[config.mk]
export PLATFORM = ihp-sg13g2
export DESIGN_NAME = wgt_stream_loader_flat
export DESIGN_NICKNAME = d
export VERILOG_FILES = /design/src/rtl/wgt_stream_loader_if.sv /design/src/rtl/wgt_stream_loader.sv /design/src/flat_wrapper.sv
export SDC_FILE = /design/constraint.sdc
export NUM_CORES = 1
export LEC_CHECK = 0
export BUFFER_PORTS_ARGS = -buffer_cell sg13g2_buf_2
export CORE_UTILIZATION = 51
export CTS_BUF_LIST = sg13g2_buf_8
export CTS_CLUSTER_DIAMETER = 120
export DETAILED_ROUTE_END_ITERATION = 16
export PLACE_DENSITY = 0.88
export SKIP_CTS_REPAIR_TIMING = 1
export SYNTH_ARGS = -nofsm -noshare
export SYNTH_HDL_FRONTEND = slang
export SYNTH_SLANG_ARGS = --single-unit
[constraint.sdc]
create_clock -name clk -period 1.2 [get_ports clk]
set_input_delay 0.12 -clock clk [delete_from_list [all_inputs] [get_ports clk]]
set_output_delay 0.12 -clock clk [all_outputs]
set_load 0.02 [all_outputs]
[src/rtl/wgt_stream_loader_if.sv]
// Signal bundle between the weight-stream loader, the layer controller, the weight SRAM
// and the PE-row shift buffers. WGT_LOADER_CHKSUM_EN adds the chksum output.
interface wgt_stream_loader_if #(
    parameter int DW  = 8,
    parameter int AW  = 10,
    parameter int NKW = 8
);
    logic           start;
    logic [AW-1:0]  base_addr;
    logic [NKW-1:0] num_kern;
    logic           hold;
    logic           mem_rd_en;
    logic [AW-1:0]  mem_addr;
    logic [DW-1:0]  mem_rdata;
    logic [DW-1:0]  wgt_data;
    logic           wgt_read;
    logic           busy;
    logic           done;
`ifdef WGT_LOADER_CHKSUM_EN
    logic [15:0]    chksum;

    modport master (
        input  start, base_addr, num_kern, hold, mem_rdata,
        output mem_rd_en, mem_addr, wgt_data, wgt_read, busy, done, chksum
    );

    modport slave (
        output start, base_addr, num_kern, hold, mem_rdata,
        input  mem_rd_en, mem_addr, wgt_data, wgt_read, busy, done, chksum
    );
`else
    modport master (
        input  start, base_addr, num_kern, hold, mem_rdata,
        output mem_rd_en, mem_addr, wgt_data, wgt_read, busy, done
    );

    modport slave (
        output start, base_addr, num_kern, hold, mem_rdata,
        input  mem_rd_en, mem_addr, wgt_data, wgt_read, busy, done
    );
`endif
endinterface

[src/rtl/wgt_stream_loader.sv]
// Streams num_kern kernels of KSIZE weights from the weight SRAM into the PE-row shift
// buffers, one word per cycle. WGT_LOADER_CHKSUM_EN adds a running 16-bit weight checksum.
//
//   state   | meaning
//   S_IDLE  | waiting for start; parameters latched on start
//   S_RUN   | issuing KSIZE consecutive SRAM reads for one kernel
//   S_DRAIN | 2 read-free cycles while the kernel's last words are delivered
//   S_PAUSE | consumer requested hold at a kernel boundary; no strobes
//   S_DONE  | one-cycle done pulse, then back to idle
module wgt_stream_loader #(
    parameter int DW    = 8,
    parameter int AW    = 10,
    parameter int KSIZE = 9,
    parameter int NKW   = 8
) (
    input  logic                clk,
    input  logic                rst_n,
    wgt_stream_loader_if.master bus
);
    localparam int WCW = (KSIZE > 1) ? $clog2(KSIZE) : 1;
    localparam logic [WCW-1:0] WCNT_LAST = WCW'(KSIZE - 1);

    typedef enum logic [2:0] {
        S_IDLE  = 3'd0,
        S_RUN   = 3'd1,
        S_DRAIN = 3'd2,
        S_PAUSE = 3'd3,
        S_DONE  = 3'd4
    } state_t;

    state_t         state_q, state_d;
    logic [AW-1:0]  addr_q, addr_d;
    logic [NKW-1:0] nk_q, nk_d;
    logic [NKW-1:0] kcnt_q, kcnt_d;
    logic [NKW-1:0] kcnt_inc;
    logic [WCW-1:0] wcnt_q, wcnt_d;
    logic           dcnt_q, dcnt_d;
    logic           rd_en;

    logic           rd_pend_q;
    logic           wgt_read_q;
    logic [DW-1:0]  wgt_data_q;

    assign kcnt_inc = kcnt_q + NKW'(1);

    always_ff @(posedge clk or negedge rst_n) begin
        if (!rst_n) begin
            state_q <= S_IDLE;
            addr_q  <= '0;
            nk_q    <= '0;
            kcnt_q  <= '0;
            wcnt_q  <= '0;
            dcnt_q  <= 1'b0;
        end else begin
            state_q <= state_d;
            addr_q  <= addr_d;
            nk_q    <= nk_d;
            kcnt_q  <= kcnt_d;
            wcnt_q  <= wcnt_d;
            dcnt_q  <= dcnt_d;
        end
    end

    always_comb begin
        state_d = state_q;
        addr_d  = addr_q;
        nk_d    = nk_q;
        kcnt_d  = kcnt_q;
        wcnt_d  = wcnt_q;
        dcnt_d  = dcnt_q;
        rd_en   = 1'b0;

        case (state_q)
            S_IDLE: begin
                if (bus.start) begin
                    addr_d  = bus.base_addr;
                    nk_d    = bus.num_kern;
                    kcnt_d  = '0;
                    wcnt_d  = '0;
                    dcnt_d  = 1'b0;
                    state_d = (bus.num_kern == '0) ? S_DONE : S_RUN;
                end
            end
            S_RUN: begin
                // Address runs straight through all kernels; wraps modulo 2^AW.
                rd_en  = 1'b1;
                addr_d = addr_q + AW'(1);
                if (wcnt_q == WCNT_LAST) begin
                    wcnt_d  = '0;
                    dcnt_d  = 1'b0;
                    state_d = S_DRAIN;
                end else begin
                    wcnt_d = wcnt_q + WCW'(1);
                end
            end
            S_DRAIN: begin
                if (!dcnt_q) begin
                    dcnt_d = 1'b1;
                end else begin
                    dcnt_d = 1'b0;
                    kcnt_d = kcnt_inc;
                    if (kcnt_inc == nk_q) begin
                        state_d = S_DONE;
                    end else if (bus.hold) begin
                        state_d = S_PAUSE;
                    end else begin
                        state_d = S_RUN;
                    end
                end
            end
            S_PAUSE: begin
                if (!bus.hold) begin
                    state_d = S_RUN;
                end
            end
            S_DONE: begin
                state_d = S_IDLE;
            end
            default: begin
                state_d = S_IDLE;
            end
        endcase
    end

    // Two-stage delivery: SRAM returns data one cycle after the strobe, then it is registered.
    always_ff @(posedge clk or negedge rst_n) begin
        if (!rst_n) begin
            rd_pend_q  <= 1'b0;
            wgt_read_q <= 1'b0;
            wgt_data_q <= '0;
        end else begin
            rd_pend_q  <= rd_en;
            wgt_read_q <= rd_pend_q;
            if (rd_pend_q) begin
                wgt_data_q <= bus.mem_rdata;
            end
        end
    end

    assign bus.mem_rd_en = rd_en;
    assign bus.mem_addr  = addr_q;
    assign bus.wgt_data  = wgt_data_q;
    assign bus.wgt_read  = wgt_read_q;
    assign bus.busy      = (state_q != S_IDLE) && (state_q != S_DONE);
    assign bus.done      = (state_q == S_DONE);

`ifdef WGT_LOADER_CHKSUM_EN
    logic        start_acc;
    logic [15:0] chksum_q;

    assign start_acc = (state_q == S_IDLE) && bus.start;

    always_ff @(posedge clk or negedge rst_n) begin
        if (!rst_n) begin
            chksum_q <= '0;
        end else if (start_acc) begin
            chksum_q <= '0;
        end else if (wgt_read_q) begin
            chksum_q <= chksum_q + 16'($signed(wgt_data_q));
        end
    end

    assign bus.chksum = chksum_q;
`endif

endmodule

[src/flat_wrapper.sv]
// flat-port wrapper written by rule: the top's interface ports become plain ports
module wgt_stream_loader_flat 
#(
    parameter int DW    = 8,
    parameter int AW    = 10,
    parameter int KSIZE = 9,
    parameter int NKW   = 8
)
  (clk, rst_n, bus_start, bus_base_addr, bus_num_kern, bus_hold, bus_mem_rdata, bus_mem_rd_en, bus_mem_addr, bus_wgt_data, bus_wgt_read, bus_busy, bus_done);
  wgt_stream_loader_if #(.DW(DW), .AW(AW), .NKW(NKW)) bus_i ();
  input  logic clk;
  input  logic rst_n;
  input wire logic [$bits(bus_i.start)-1:0] bus_start;
  input wire logic [$bits(bus_i.base_addr)-1:0] bus_base_addr;
  input wire logic [$bits(bus_i.num_kern)-1:0] bus_num_kern;
  input wire logic [$bits(bus_i.hold)-1:0] bus_hold;
  input wire logic [$bits(bus_i.mem_rdata)-1:0] bus_mem_rdata;
  output wire logic [$bits(bus_i.mem_rd_en)-1:0] bus_mem_rd_en;
  output wire logic [$bits(bus_i.mem_addr)-1:0] bus_mem_addr;
  output wire logic [$bits(bus_i.wgt_data)-1:0] bus_wgt_data;
  output wire logic [$bits(bus_i.wgt_read)-1:0] bus_wgt_read;
  output wire logic [$bits(bus_i.busy)-1:0] bus_busy;
  output wire logic [$bits(bus_i.done)-1:0] bus_done;
  assign bus_i.start = bus_start;
  assign bus_i.base_addr = bus_base_addr;
  assign bus_i.num_kern = bus_num_kern;
  assign bus_i.hold = bus_hold;
  assign bus_i.mem_rdata = bus_mem_rdata;
  assign bus_mem_rd_en = bus_i.mem_rd_en;
  assign bus_mem_addr = bus_i.mem_addr;
  assign bus_wgt_data = bus_i.wgt_data;
  assign bus_wgt_read = bus_i.wgt_read;
  assign bus_busy = bus_i.busy;
  assign bus_done = bus_i.done;
  wgt_stream_loader #(.DW(DW), .AW(AW), .KSIZE(KSIZE), .NKW(NKW)) u_core (.clk(clk), .rst_n(rst_n), .bus(bus_i));
endmodule
==> out/results.txt, run 1 <==
The kind of capture point of the worst setup path was a flop. The starting density of the core was 53.6%; the power per unit of standard cell area was 1150 mW/mm^2. Counting every sink on the clock net gives 44.

52 I/O pins were placed. The clock period minus final worst setup slack works out to 1.17 ns. The run gives 0.526 as the final weighted congestion in routability-driven placement. Global routing used 7.31% of the available tracks.

The area growth from synthesis to layout is 20.8%. The cell with the largest stage delay on the worst path is dfrbpq_2. The tools report the floorplan row count as 23. Of the total power, registers draw 53.7%. Total power for the finished layout comes to 5.84 mW. For this block, the via count after detailed routing is 2028. The cell family contributing the most delay on the critical path is simple AND/OR/NAND/NOR gates. The analysis attributes to cell leakage a power of 205 nW.

Synthesis warning total: 1. The flow ran to the end, and the final reports show no timing, DRC or antenna violations. After routing, the total negative slack on setup checks comes to 0 ns. The via count of the first global-routing pass was 2002; the count of antenna-violating nets left after detailed routing was 0. For this floorplan the total number of well-tap instances is 0.

The max-fanout violation count came out at 0. The tools report the maximum resistive drop on vdd as 0.0122 V. TritonCTS built the clock tree.

Setup repair after global routing could not meet its margin everywhere. The instance area after placement was 0.00482 sq mm; the top fanout value on the critical path was 4. The tool flagged a number of max-cap violations equal to 0. The final setup skew was 0.00162 ns.

After detailed routing, the number of remaining DRC violations is 0. After detailed routing, the number of vias per cell comes to 6.20. Worst min-delay path class: in2reg. For the net switching power figure, the log shows 1.67 mW. The maximum frequency from static timing analysis is 856 MHz. The largest single stage delay on the critical path is 0.21 ns. The clock transition at the registers of the reported paths was 0.03 ns; the proportion of layout cells with a drive suffix above 1 was 24.5%. The switching power share of the total works out to 28.6%. In this run the worst setup path begins at u_core.kcnt_q[3]$_DFFE_PN0P_. STA puts the critical path data arrival time at 1.22 ns. Counting distinct cell types in the post-synthesis netlist gives 31. The run gives 0 as the number of setup violations in the final report. Clock latency on the worst-skew pair, taken at its later pin, is 0.17 ns. The share of the core filled with cells is 64.8%. Dominant register cell in the synthesized netlist: dfrbpq_1. For the count of inserted antenna diode cells, the log shows 0.

Dividing the detail-routed wire length by the instance count gives 24.9 microns. Summed over all nets, the half-perimeter wirelength after detailed placement is 6.20 mm. Combinational logic is responsible for 30.3% of the overall power.

In this run, CTS created clock tree buffers numbering 9. The first routing iteration left 146 violations. The logs give 9 for the pin count of the biggest net entering global routing and 0.00508 sq mm for the cell area after layout.

The register area share after synthesis was 51.3%; the detailed-routing iteration count for the pre-antenna-repair pass was 4. The clock group share of total power is 16.1%, and the part of the cycle the worst path needs is 97.4%. For the pin with the worst max-slew slack, the measured transition is 0.294 ns. The logs give 0 for the number of antenna violations at the first check in global routing and 3 for the count of H-tree levels built during CTS. The run gives 2 as the number of buffers between clock root and the deepest sink. The startpoint identified for the worst hold timing path is bus_num_kern[1]. The routed design has 8.13 mm of wire. Kind of critical path: reg2reg. Buffer cell driving the clock tree root: buf_8. STA classifies the critical path startpoint as a flop. The layout net count is 355.

Dividing the synthesized area by the synthesized cell count gives 17.5 sq um. The vertical extent of the die came out at 126 microns. In this run the critical register-to-register path is launched from u_core.kcnt_q[3]$_DFFE_PN0P_.

The first global-routing pass estimated 12.9 mm of wire. Synthesis handed over a netlist of 241 instances. Walking the worst path, the cells encountered are and4_1 -> and3_2 -> mux2_1 -> a221oi_1 -> a21oi_1. STA puts the critical path data required time at 1.25 ns. After synthesis the cells add up to 0.00421 sq mm. The worst relative slew slack is 88.3%.

The run gives 4.17 mW as the cell-internal power. The run gives 0 as the count of pins over their slew limit. When the netlist entered floorplanning its net count stood at 271.

The number of buffer cells added on primary ports is 51, and the remaining global-route overflow is 0. The critical path contains buffers and inverters numbering 0 combined. The synthesized design contains 44 register bits. The logs give 0.00785 sq mm for the floorplan core area and 0 for the count of final hold-check violations. The floorplan step defined a die boundary enclosing 0.0158 sq mm.

The die is 126 microns wide.
## power by group through the flow
stage                     logic [mW]  clock network (mW)  registers, mW
final                           1.77               0.939           3.13
after global routing            1.94                1.01           3.19
after CTS                       1.75               0.952           3.13
after detailed placement        1.72                   0           3.14
after global placement          1.67                   0           3.11
after floorplan                 1.09                   0           3.19
## area by class of cell
cell class | count | area, sq um
fill | 389 | 2760
clock buffer | 9 | 212
timing repair buffer | 85 | 753
clock inverter | 4 | 21.8
multi-input combinational | 169 | 1840
sequential | 44 | 2160
inverter | 16 | 90.7
## metal layers
metal	up-vias	wire, microns	global-route usage (%)
Metal4	0	298	0.0906
Metal2	904	4790	21.2
Metal1	1064	-	-
Metal3	60	3050	9.52
Metal5	-	0	0
## flip-flops by register name, indices dropped and copies added, names as in the netlist
name and cells:
u_core.nk_q 8, u_core.bus.wgt_read 1, u_core.wcnt_q 4, u_core.bus.wgt_data 8, u_core.bus.mem_addr 10, u_core.kcnt_q 8
u_core.rd_pend_q 1, u_core.state_q 3, u_core.dcnt_q 1
## stage by stage
| stage | hold WS [ns] | setup WS (ns) | std cells |
|---|---|---|---|
| finish | 0.125 | 0.0318 | 327 |
| global route | 0.122 | -0.0249 | 327 |
| CTS | 0.118 | -0.0370 | 324 |
| detailed placement | 0.199 | -0.0123 | 311 |
| global placement | 0.193 | 0.0556 | 311 |
| floorplan | 0.191 | 0.0368 | 241 |
## layout by cell type (no fill, tap or decap), types with 2 or more instances in the layout
cell type and count:
a21o_1 4, a21oi_1 19, a221oi_1 10, and2_1 3, and3_1 3, and4_1 2
buf_1 26, buf_2 57, buf_8 11, dfrbpq_1 40, dfrbpq_2 4, inv_1 18
inv_2 2, mux2_1 17, nand2_1 13, nand2b_1 4, nand3_1 9, nand3b_1 5
nand4_1 4, nor2_1 18, nor2_2 2, nor2b_1 2, nor3_1 9, nor4_1 4
o21ai_1 26, xnor2_1 6, xor2_1 3
## worst min-delay path: cells and delay by family
kind,cells,cell delay [ns]
AO/OA/AOI/OAI,1,0.04
AND/OR/NAND/NOR,1,0.03
buffers and inverters,1,0.07
## cell usage after synthesis, types with 5 or more instances
cell type / n / area, sq um
xnor2_1: 6 / 87.1
nor3_1: 9 / 81.6
a21oi_1: 19 / 172
nand3_1: 9 / 81.6
buf_2: 5 / 45.4
o21ai_1: 26 / 236
nor2_1: 18 / 131
a221oi_1: 10 / 145
mux2_1: 17 / 308
inv_1: 14 / 76.2
nand2_1: 13 / 94.3
nand3b_1: 5 / 63.5
dfrbpq_1: 44 / 2160
## path summary, 6_finish.rpt
path,to,slack (ns),cells past startpoint
max,u_core.state_q[0]$_DFFE_PN0P_,0.03,5
max reg2reg,u_core.state_q[0]$_DFFE_PN0P_,0.03,5
max in group asynchronous,u_core.bus.wgt_data[3]$_DFFE_PN0P_,0.63,3
min,u_core.nk_q[1]$_DFFE_PN0P_,0.13,3
min reg2reg,u_core.bus.wgt_read$_DFF_PN0_,0.21,0
min in group asynchronous,u_core.bus.mem_addr[0]$_DFFE_PN0P_,0.19,1
## cells by family after synthesis
group                     after synthesis  synth area share (%)
buffers and inverters                  28                  4.96
DFF                                    44                  51.3
muxes                                  17                  7.33
xor gates and xnor gates                9                  3.11
AOI/OAI and AO/OA                      59                  14.4
and+or+nand+nor                        84                  19.0
(Power assumes the default switching activity.)
==> run 2, diff against run 1 <==
SETUP_SLACK_MARGIN = 0.2   (was unset)
==> run 2 against run 1 <==
Net effect: count of clock-buffer cells in the layout unchanged; fmax is 2.4% lower; die area unchanged; sequential share of layout area is 0.16 points lower; largest power group unchanged; highest routed layer unchanged.
==> out/results.txt, run 2 (synthesized netlist as in run 1, its figures left out) <==
The tools report the clock buffer count from CTS as 9 (unchanged). The average routed wire per standard cell is 25.1 microns (+0.99%). The logs give 12.9 mm (unchanged) for the wire length of the first global-routing pass and 0.0158 sq mm (unchanged) for the floorplan die area. Worst min-delay path class: in2reg. The worst setup path is launched from a flop. The number of flip-flops under the largest register name was 10 (unchanged); the total detailed-routing wirelength was 8.26 mm (+1.6%).

The number of setup violations in the final report is 0 (unchanged), and the area added between synthesis and finish is 21.7%. The die span in x works out to 126 microns (unchanged). The tools report the data required time at the worst endpoint as 1.25 ns (about the same).

Setup repair after global routing could not meet its margin everywhere. The run gives 53.6% (unchanged) as the starting density of the core. The detailed-routing iteration count for the pre-antenna-repair pass was 4 (unchanged); the clock transition at the registers of the reported paths was 0.03 ns (about the same).

The post-route DRC violation count came out at 0 (unchanged). The critical path data arrival time is 1.25 ns (+0.03 ns). The remaining global-route overflow was 0 (unchanged); the cell area after layout was 0.00512 sq mm (+0.71%).

The combined global-route utilization of all metal layers is 7.22% (-0.084 points). Count of inserted antenna diode cells: 0 (unchanged). The launching element of the worst setup path is u_core.kcnt_q[2]$_DFFE_PN0P_. The number of buffer cells added on primary ports is 51 (unchanged), and the final setup skew is 0.00466 ns (+0.00305 ns). The number of vias in the routed layout is 2089 (+3.0%), and the number of buffers between clock root and the deepest sink is 2 (unchanged). Count of final hold-check violations: 0 (unchanged). The tools report the I/O pin count as 52 (unchanged). The proportion of layout cells with a drive suffix above 1 came out at 28.3% (+3.8 points). The run finished with clean final reports. The number of filler cells placed in the layout was 371 (-4.6%); the half-perimeter wire length after placement was 6.34 mm (+2.3%). The via count normalized by instance count works out to 6.35 (+2.4%). For the max-fanout violation count, the log shows 0 (unchanged). The count of H-tree levels built during CTS was 3 (unchanged); the pin count of the biggest net entering global routing was 9 (unchanged).

The TritonCTS sink count was 44 (unchanged). The tools report the share of the core filled with cells as 65.2% (+0.46 points). The violation count after the first detailed-routing iteration is 144 (-1.4%). The clock period minus final worst setup slack was 1.20 ns (+0.0293 ns). The slew at the pin closest to its max-slew limit came out at 0.292 ns (-0.00193 ns). The power per unit of standard cell area was 1150 mW/mm^2 (+0.18%). Instance area after placement: 0.00476 sq mm (-1.2%). The maximum frequency from static timing analysis is 835 MHz (-2.4%), and the part of the cycle the worst path needs is 99.8% (+2.4 points). TritonCTS built the clock tree. The vertical extent of the die is 126 microns (unchanged), and the number of antenna violations at the first check in global routing is 0 (unchanged).

The insertion delay of the later-clocked pin in the worst-skew pair is 0.17 ns (about the same), and the top fanout value on the critical path is 6 (+2). Termination of the worst setup path: u_core.state_q[2]$_DFFE_PN0P_. The tools report the floorplan core area as 0.00785 sq mm (unchanged). The tools report the total power after layout as 5.89 mW (+0.90%).

The worst setup path is of the reg2reg kind. Leaving out fill and tap cells, the most frequent cells in the layout are 59 x buf_2, 36 x dfrbpq_1, 26 x o21ai_1. The max-cap check violation count is 0 (unchanged). Clock tree synthesis selected as its root buffer the cell buf_8. The maximum resistive drop on vdd was 0.0138 V (+13%); the count of pins over their slew limit was 0 (unchanged). The run gives 0 (unchanged) as the count of antenna-violating nets left after detailed routing. The kind of capture point of the worst setup path is a flop. The via count of the first global-routing pass is 2079 (+3.8%).

The tools report the final setup TNS as 0 ns (unchanged). The number of cells traversed by the worst register-to-register path is 6 (+1). The floorplan row count is 23 (unchanged), and the worst relative slew slack is 88.4% (about the same). For the reported leakage power, the log shows 207 nW (+1.1%). The logs give 355 (unchanged) for the layout net count and 0.003 ns (-0.03 ns) for the reg2reg setup slack. The run gives 0 (unchanged) as the inserted tap cell count. The launching point of the worst reg2reg path was u_core.kcnt_q[2]$_DFFE_PN0P_.

In this run the critical register-to-register path is captured at u_core.state_q[2]$_DFFE_PN0P_. The library cell used most frequently in the layout, excluding fill and tap cells, is buf_2. The final weighted congestion in routability-driven placement came out at 0.539 (+2.4%).
==> run 2: cell types whose count changed in the layout (fill, tap and decap cells not counted), sizes merged <==
cell	before	now
inv	20	22
==> run 2: layout make-up <==
class,count,area (sq um),area share (%)
clock buffer,9,212,4.15
clock inverter,6,32.7,0.638
inverter,16,90.7,1.77
multi-input combinational,169,1870,36.6
sequential,44,2170,42.4
timing repair buffer,85,740,14.5
==> run 2: how the worst min path moves through the flow <==
stage	cells past startpoint	to	startpoint	slack [ns]
2_1_floorplan	0	u_core.bus.wgt_read$_DFF_PN0_	u_core.rd_pend_q$_DFF_PN0_	0.19
3_3_place_gp	0	u_core.bus.wgt_read$_DFF_PN0_	u_core.rd_pend_q$_DFF_PN0_	0.19
3_5_place_dp	0	u_core.bus.wgt_read$_DFF_PN0_	u_core.rd_pend_q$_DFF_PN0_	0.20
4_1_cts	3	u_core.bus.mem_addr[9]$_DFFE_PN0P_	bus_base_addr[9]	0.12
5_1_grt	3	u_core.bus.mem_addr[9]$_DFFE_PN0P_	bus_base_addr[9]	0.13
6_report	3	u_core.bus.mem_addr[9]$_DFFE_PN0P_	bus_base_addr[9]	0.14
==> run 2: per-layer routing <==
| metal | global-route usage (%) | wire (microns) |
|---|---|---|
| Metal2 | 20.3 | 4770 |
| Metal3 | 9.88 | 3190 |
| Metal4 | 0.0906 | 304 |
| Metal5 | 0 | 0 |
==> run 2: report_power, final <==
part           total, mW  internal, mW  switching [mW]
registers           3.19          2.81           0.381
clock network      0.946         0.566           0.380
logic               1.75         0.813           0.940
==> run 2: critical path: stages, from the launching register on <==
cell      delay, ns
dfrbpq_2       0.22
and4_2         0.22
and3_2         0.16
mux2_1         0.20
buf_1          0.09
a21oi_1        0.08
a21o_1         0.11
==> run 2: stage by stage <==
step	hold WS (ns)	worst slack [ns]	cells
after floorplan	0.191	0.0886	241
after global placement	0.194	0.0978	304
after detailed placement	0.197	0.00957	304
after CTS	0.125	-0.00387	319
after global routing	0.126	-0.0500	329
final	0.136	0.00253	329
==> run 3, diff against run 2 <==
CTS_BUF_LIST = sg13g2_buf_4   (was sg13g2_buf_8)
==> run 3 against run 2 <==
Net effect: worst setup slack improved by 0.031 ns; clock skew increased by 0.0019 ns; register-to-register slack improved by 0.03 ns; routed wire length increased by 3.0%; die area unchanged; critical path depth unchanged; largest power group unchanged; design area unchanged; hold slack got worse by 0.066 ns; total power decreased by 4.1%; via count increased by 2.5%.
==> out/results.txt, run 3 (synthesized netlist as in run 1, its figures left out) <==
The tools report the combined global-route utilization of all metal layers as 7.33% (+0.10 points). The I/O pin count was 52 (unchanged); the count of buffering cells on the critical path with inverters included was 1 (unchanged). The max-cap check violation count was 0 (unchanged). The final setup skew was 0.00653 ns (+0.00186 ns).

For the floorplan die area, the log shows 0.0158 sq mm (unchanged). The number of buffers between clock root and the deepest sink is 2 (unchanged). The via count normalized by instance count works out to 6.37 (+0.35%). In the layout the commonest cells are 61 x buf_2, 34 x dfrbpq_1, 30 x buf_1. The max-fanout violation count was 0 (unchanged).

The die span in x is 126 microns (unchanged), and the worst-case hold slack is 0.0701 ns (-0.0655 ns). The starting density of the core is 53.6% (unchanged). The total power after layout is 5.65 mW (-4.1%). The top fanout value on the critical path works out to 6 (unchanged). The most common library cell in the layout ignoring fill and taps is buf_2. TritonCTS built the clock tree.

The run gives 0 (unchanged) as the count of inserted antenna diode cells. The average routed wire per standard cell is 25.3 microns (+0.82%). The kind of critical path is reg2reg. The number of flip-flops under the largest register name was 10 (unchanged).

The count of antenna-violating nets left after detailed routing is 0 (unchanged). For the total detailed-routing wirelength, the log shows 8.51 mm (+3.0%). The logs give 4 (unchanged) for the detailed-routing iteration count for the pre-antenna-repair pass and 0 (unchanged) for the remaining global-route overflow. The insertion delay of the later-clocked pin in the worst-skew pair was 0.23 ns (+0.06 ns). The run finished with clean final reports. For the post-place setup slack, the log shows 0.00957 ns (unchanged). The critical path data arrival time was 1.28 ns (+0.03 ns); the number of setup violations in the final report was 0 (unchanged). The final setup TNS came out at 0 ns (unchanged).

Power per unit of standard cell area: 1100 mW/mm^2 (-4.1%). The tools report the reported leakage power as 207 nW (-0.42%). The number of buffer cells added on primary ports was 51 (unchanged); the count of H-tree levels built during CTS was 3 (unchanged).

The type of element launching the critical path is a flop. The min-delay analysis places its worst path in the category in2reg. The area added between synthesis and finish is 21.7% (unchanged), and the count of pins over their slew limit is 0 (unchanged). The count of final hold-check violations was 0 (unchanged); the post-route DRC violation count was 0 (unchanged). The slew at the pin closest to its max-slew limit is 0.290 ns (-0.00160 ns). The tools report the cell area after layout as 0.00512 sq mm (unchanged).

The TritonCTS sink count was 44 (unchanged). The violation count after the first detailed-routing iteration was 151 (+4.9%). The half-perimeter wire length after placement is 6.34 mm (unchanged), and the pin count of the biggest net entering global routing is 9 (unchanged).

Walking the worst path, the cells encountered are and4_2 -> and3_2 -> mux2_1 -> buf_2 -> a21oi_2 -> a21o_1. The part of the cycle the worst path needs is 97.2% (-2.6 points), and the maximum resistive drop on vdd is 0.0134 V (-2.7%). The wire length of the first global-routing pass is 13.0 mm (+0.73%), and the delay of the slowest cell on the worst path is 0.22 ns (about the same). The maximum frequency from static timing analysis came out at 857 MHz (+2.7%).

The clock transition at the registers of the reported paths was 0.05 ns (+0.02 ns). The tools report the worst-case setup margin in the final layout as 0.0337 ns (+0.0312 ns). For the worst relative slew slack, the log shows 88.4% (about the same).

On the critical path the largest part of the delay comes from simple AND/OR/NAND/NOR gates. Clock period minus final worst setup slack: 1.17 ns (-0.0312 ns). The run gives 362 (+2.0%) as the layout net count.

The tools report the kind of capture point of the worst setup path as a flop. The logs give 0.00476 sq mm (unchanged) for the instance area after placement and 1.31 ns (+0.06 ns) for the data required time at the worst endpoint. The clock buffer count from CTS is 9 (unchanged). Setup repair after global routing could not meet its margin everywhere.

The via count of the first global-routing pass is 2096 (+0.82%), and the floorplan core area is 0.00785 sq mm (unchanged). The proportion of layout cells with a drive suffix above 1 works out to 30.1% (+1.8 points). The vertical extent of the die was 126 microns (unchanged); the number of antenna violations at the first check in global routing was 0 (unchanged). The inserted tap cell count is 0 (unchanged). The run gives 23 (unchanged) as the floorplan row count.

The run gives 0.539 (unchanged) as the final weighted congestion in routability-driven placement. Clock tree synthesis selected as its root buffer the cell buf_4. The slowest stage of the critical path is the dfrbpq_2 cell.

The logs give 368 (-0.81%) for the number of filler cells placed in the layout and 2141 (+2.5%) for the number of vias in the routed layout.
-- run 3: cell count changes in the layout (fill, tap and decap cells not counted), moves of 2 or more --
cell	delta
dfrbpq_1	-2
buf_4	+9
dfrbpq_2	+2
buf_1	+5
buf_2	+2
buf_8	-9
-- run 3: routing by layer --
layer   track usage, %  routed length, microns  vias to the layer above
Metal1               -                       -                     1079
Metal4           0.362                     453                        0
Metal2            20.5                    4760                      979
Metal3            9.90                    3300                       83
Metal5               0                       0                        -
-- run 3: worst min-delay path: stages --
cell and delay, ns:
buf_2 0.06, inv_1 0.03, a221oi_1 0.06
-- run 3: worst paths after layout --
check	start	endpoint	slack, ns	cells past startpoint
max	u_core.kcnt_q[2]$_DFFE_PN0P_	u_core.state_q[2]$_DFFE_PN0P_	0.03	6
min	bus_base_addr[9]	u_core.bus.mem_addr[9]$_DFFE_PN0P_	0.07	3
max reg2reg	u_core.kcnt_q[2]$_DFFE_PN0P_	u_core.state_q[2]$_DFFE_PN0P_	0.03	6
min reg2reg	u_core.rd_pend_q$_DFF_PN0_	u_core.bus.wgt_read$_DFF_PN0_	0.22	0
max in group asynchronous	rst_n	u_core.nk_q[6]$_DFFE_PN0P_	0.76	2
min in group asynchronous	rst_n	u_core.nk_q[7]$_DFFE_PN0P_	0.14	1
-- run 3: area by class of cell --
| cell class | count | area [sq um] | area share (%) |
|---|---|---|---|
| clock inverter | 6 | 32.7 | 0.638 |
| inverter | 16 | 90.7 | 1.77 |
| timing repair buffer | 92 | 795 | 15.5 |
| sequential | 44 | 2170 | 42.5 |
| multi-input combinational | 169 | 1900 | 37.0 |
| clock buffer | 9 | 131 | 2.55 |
-- run 3: power breakdown --
part	internal, mW	switching [mW]
registers	2.80	0.372
clock network	0.291	0.335
logic	0.852	0.994
-- run 3: through the flow --
step                util, %  instances
floorplan                 -        241
global placement       60.6        304
detailed placement     60.6        304
CTS                    62.7        319
global route           65.2        336
finish                 65.2        336
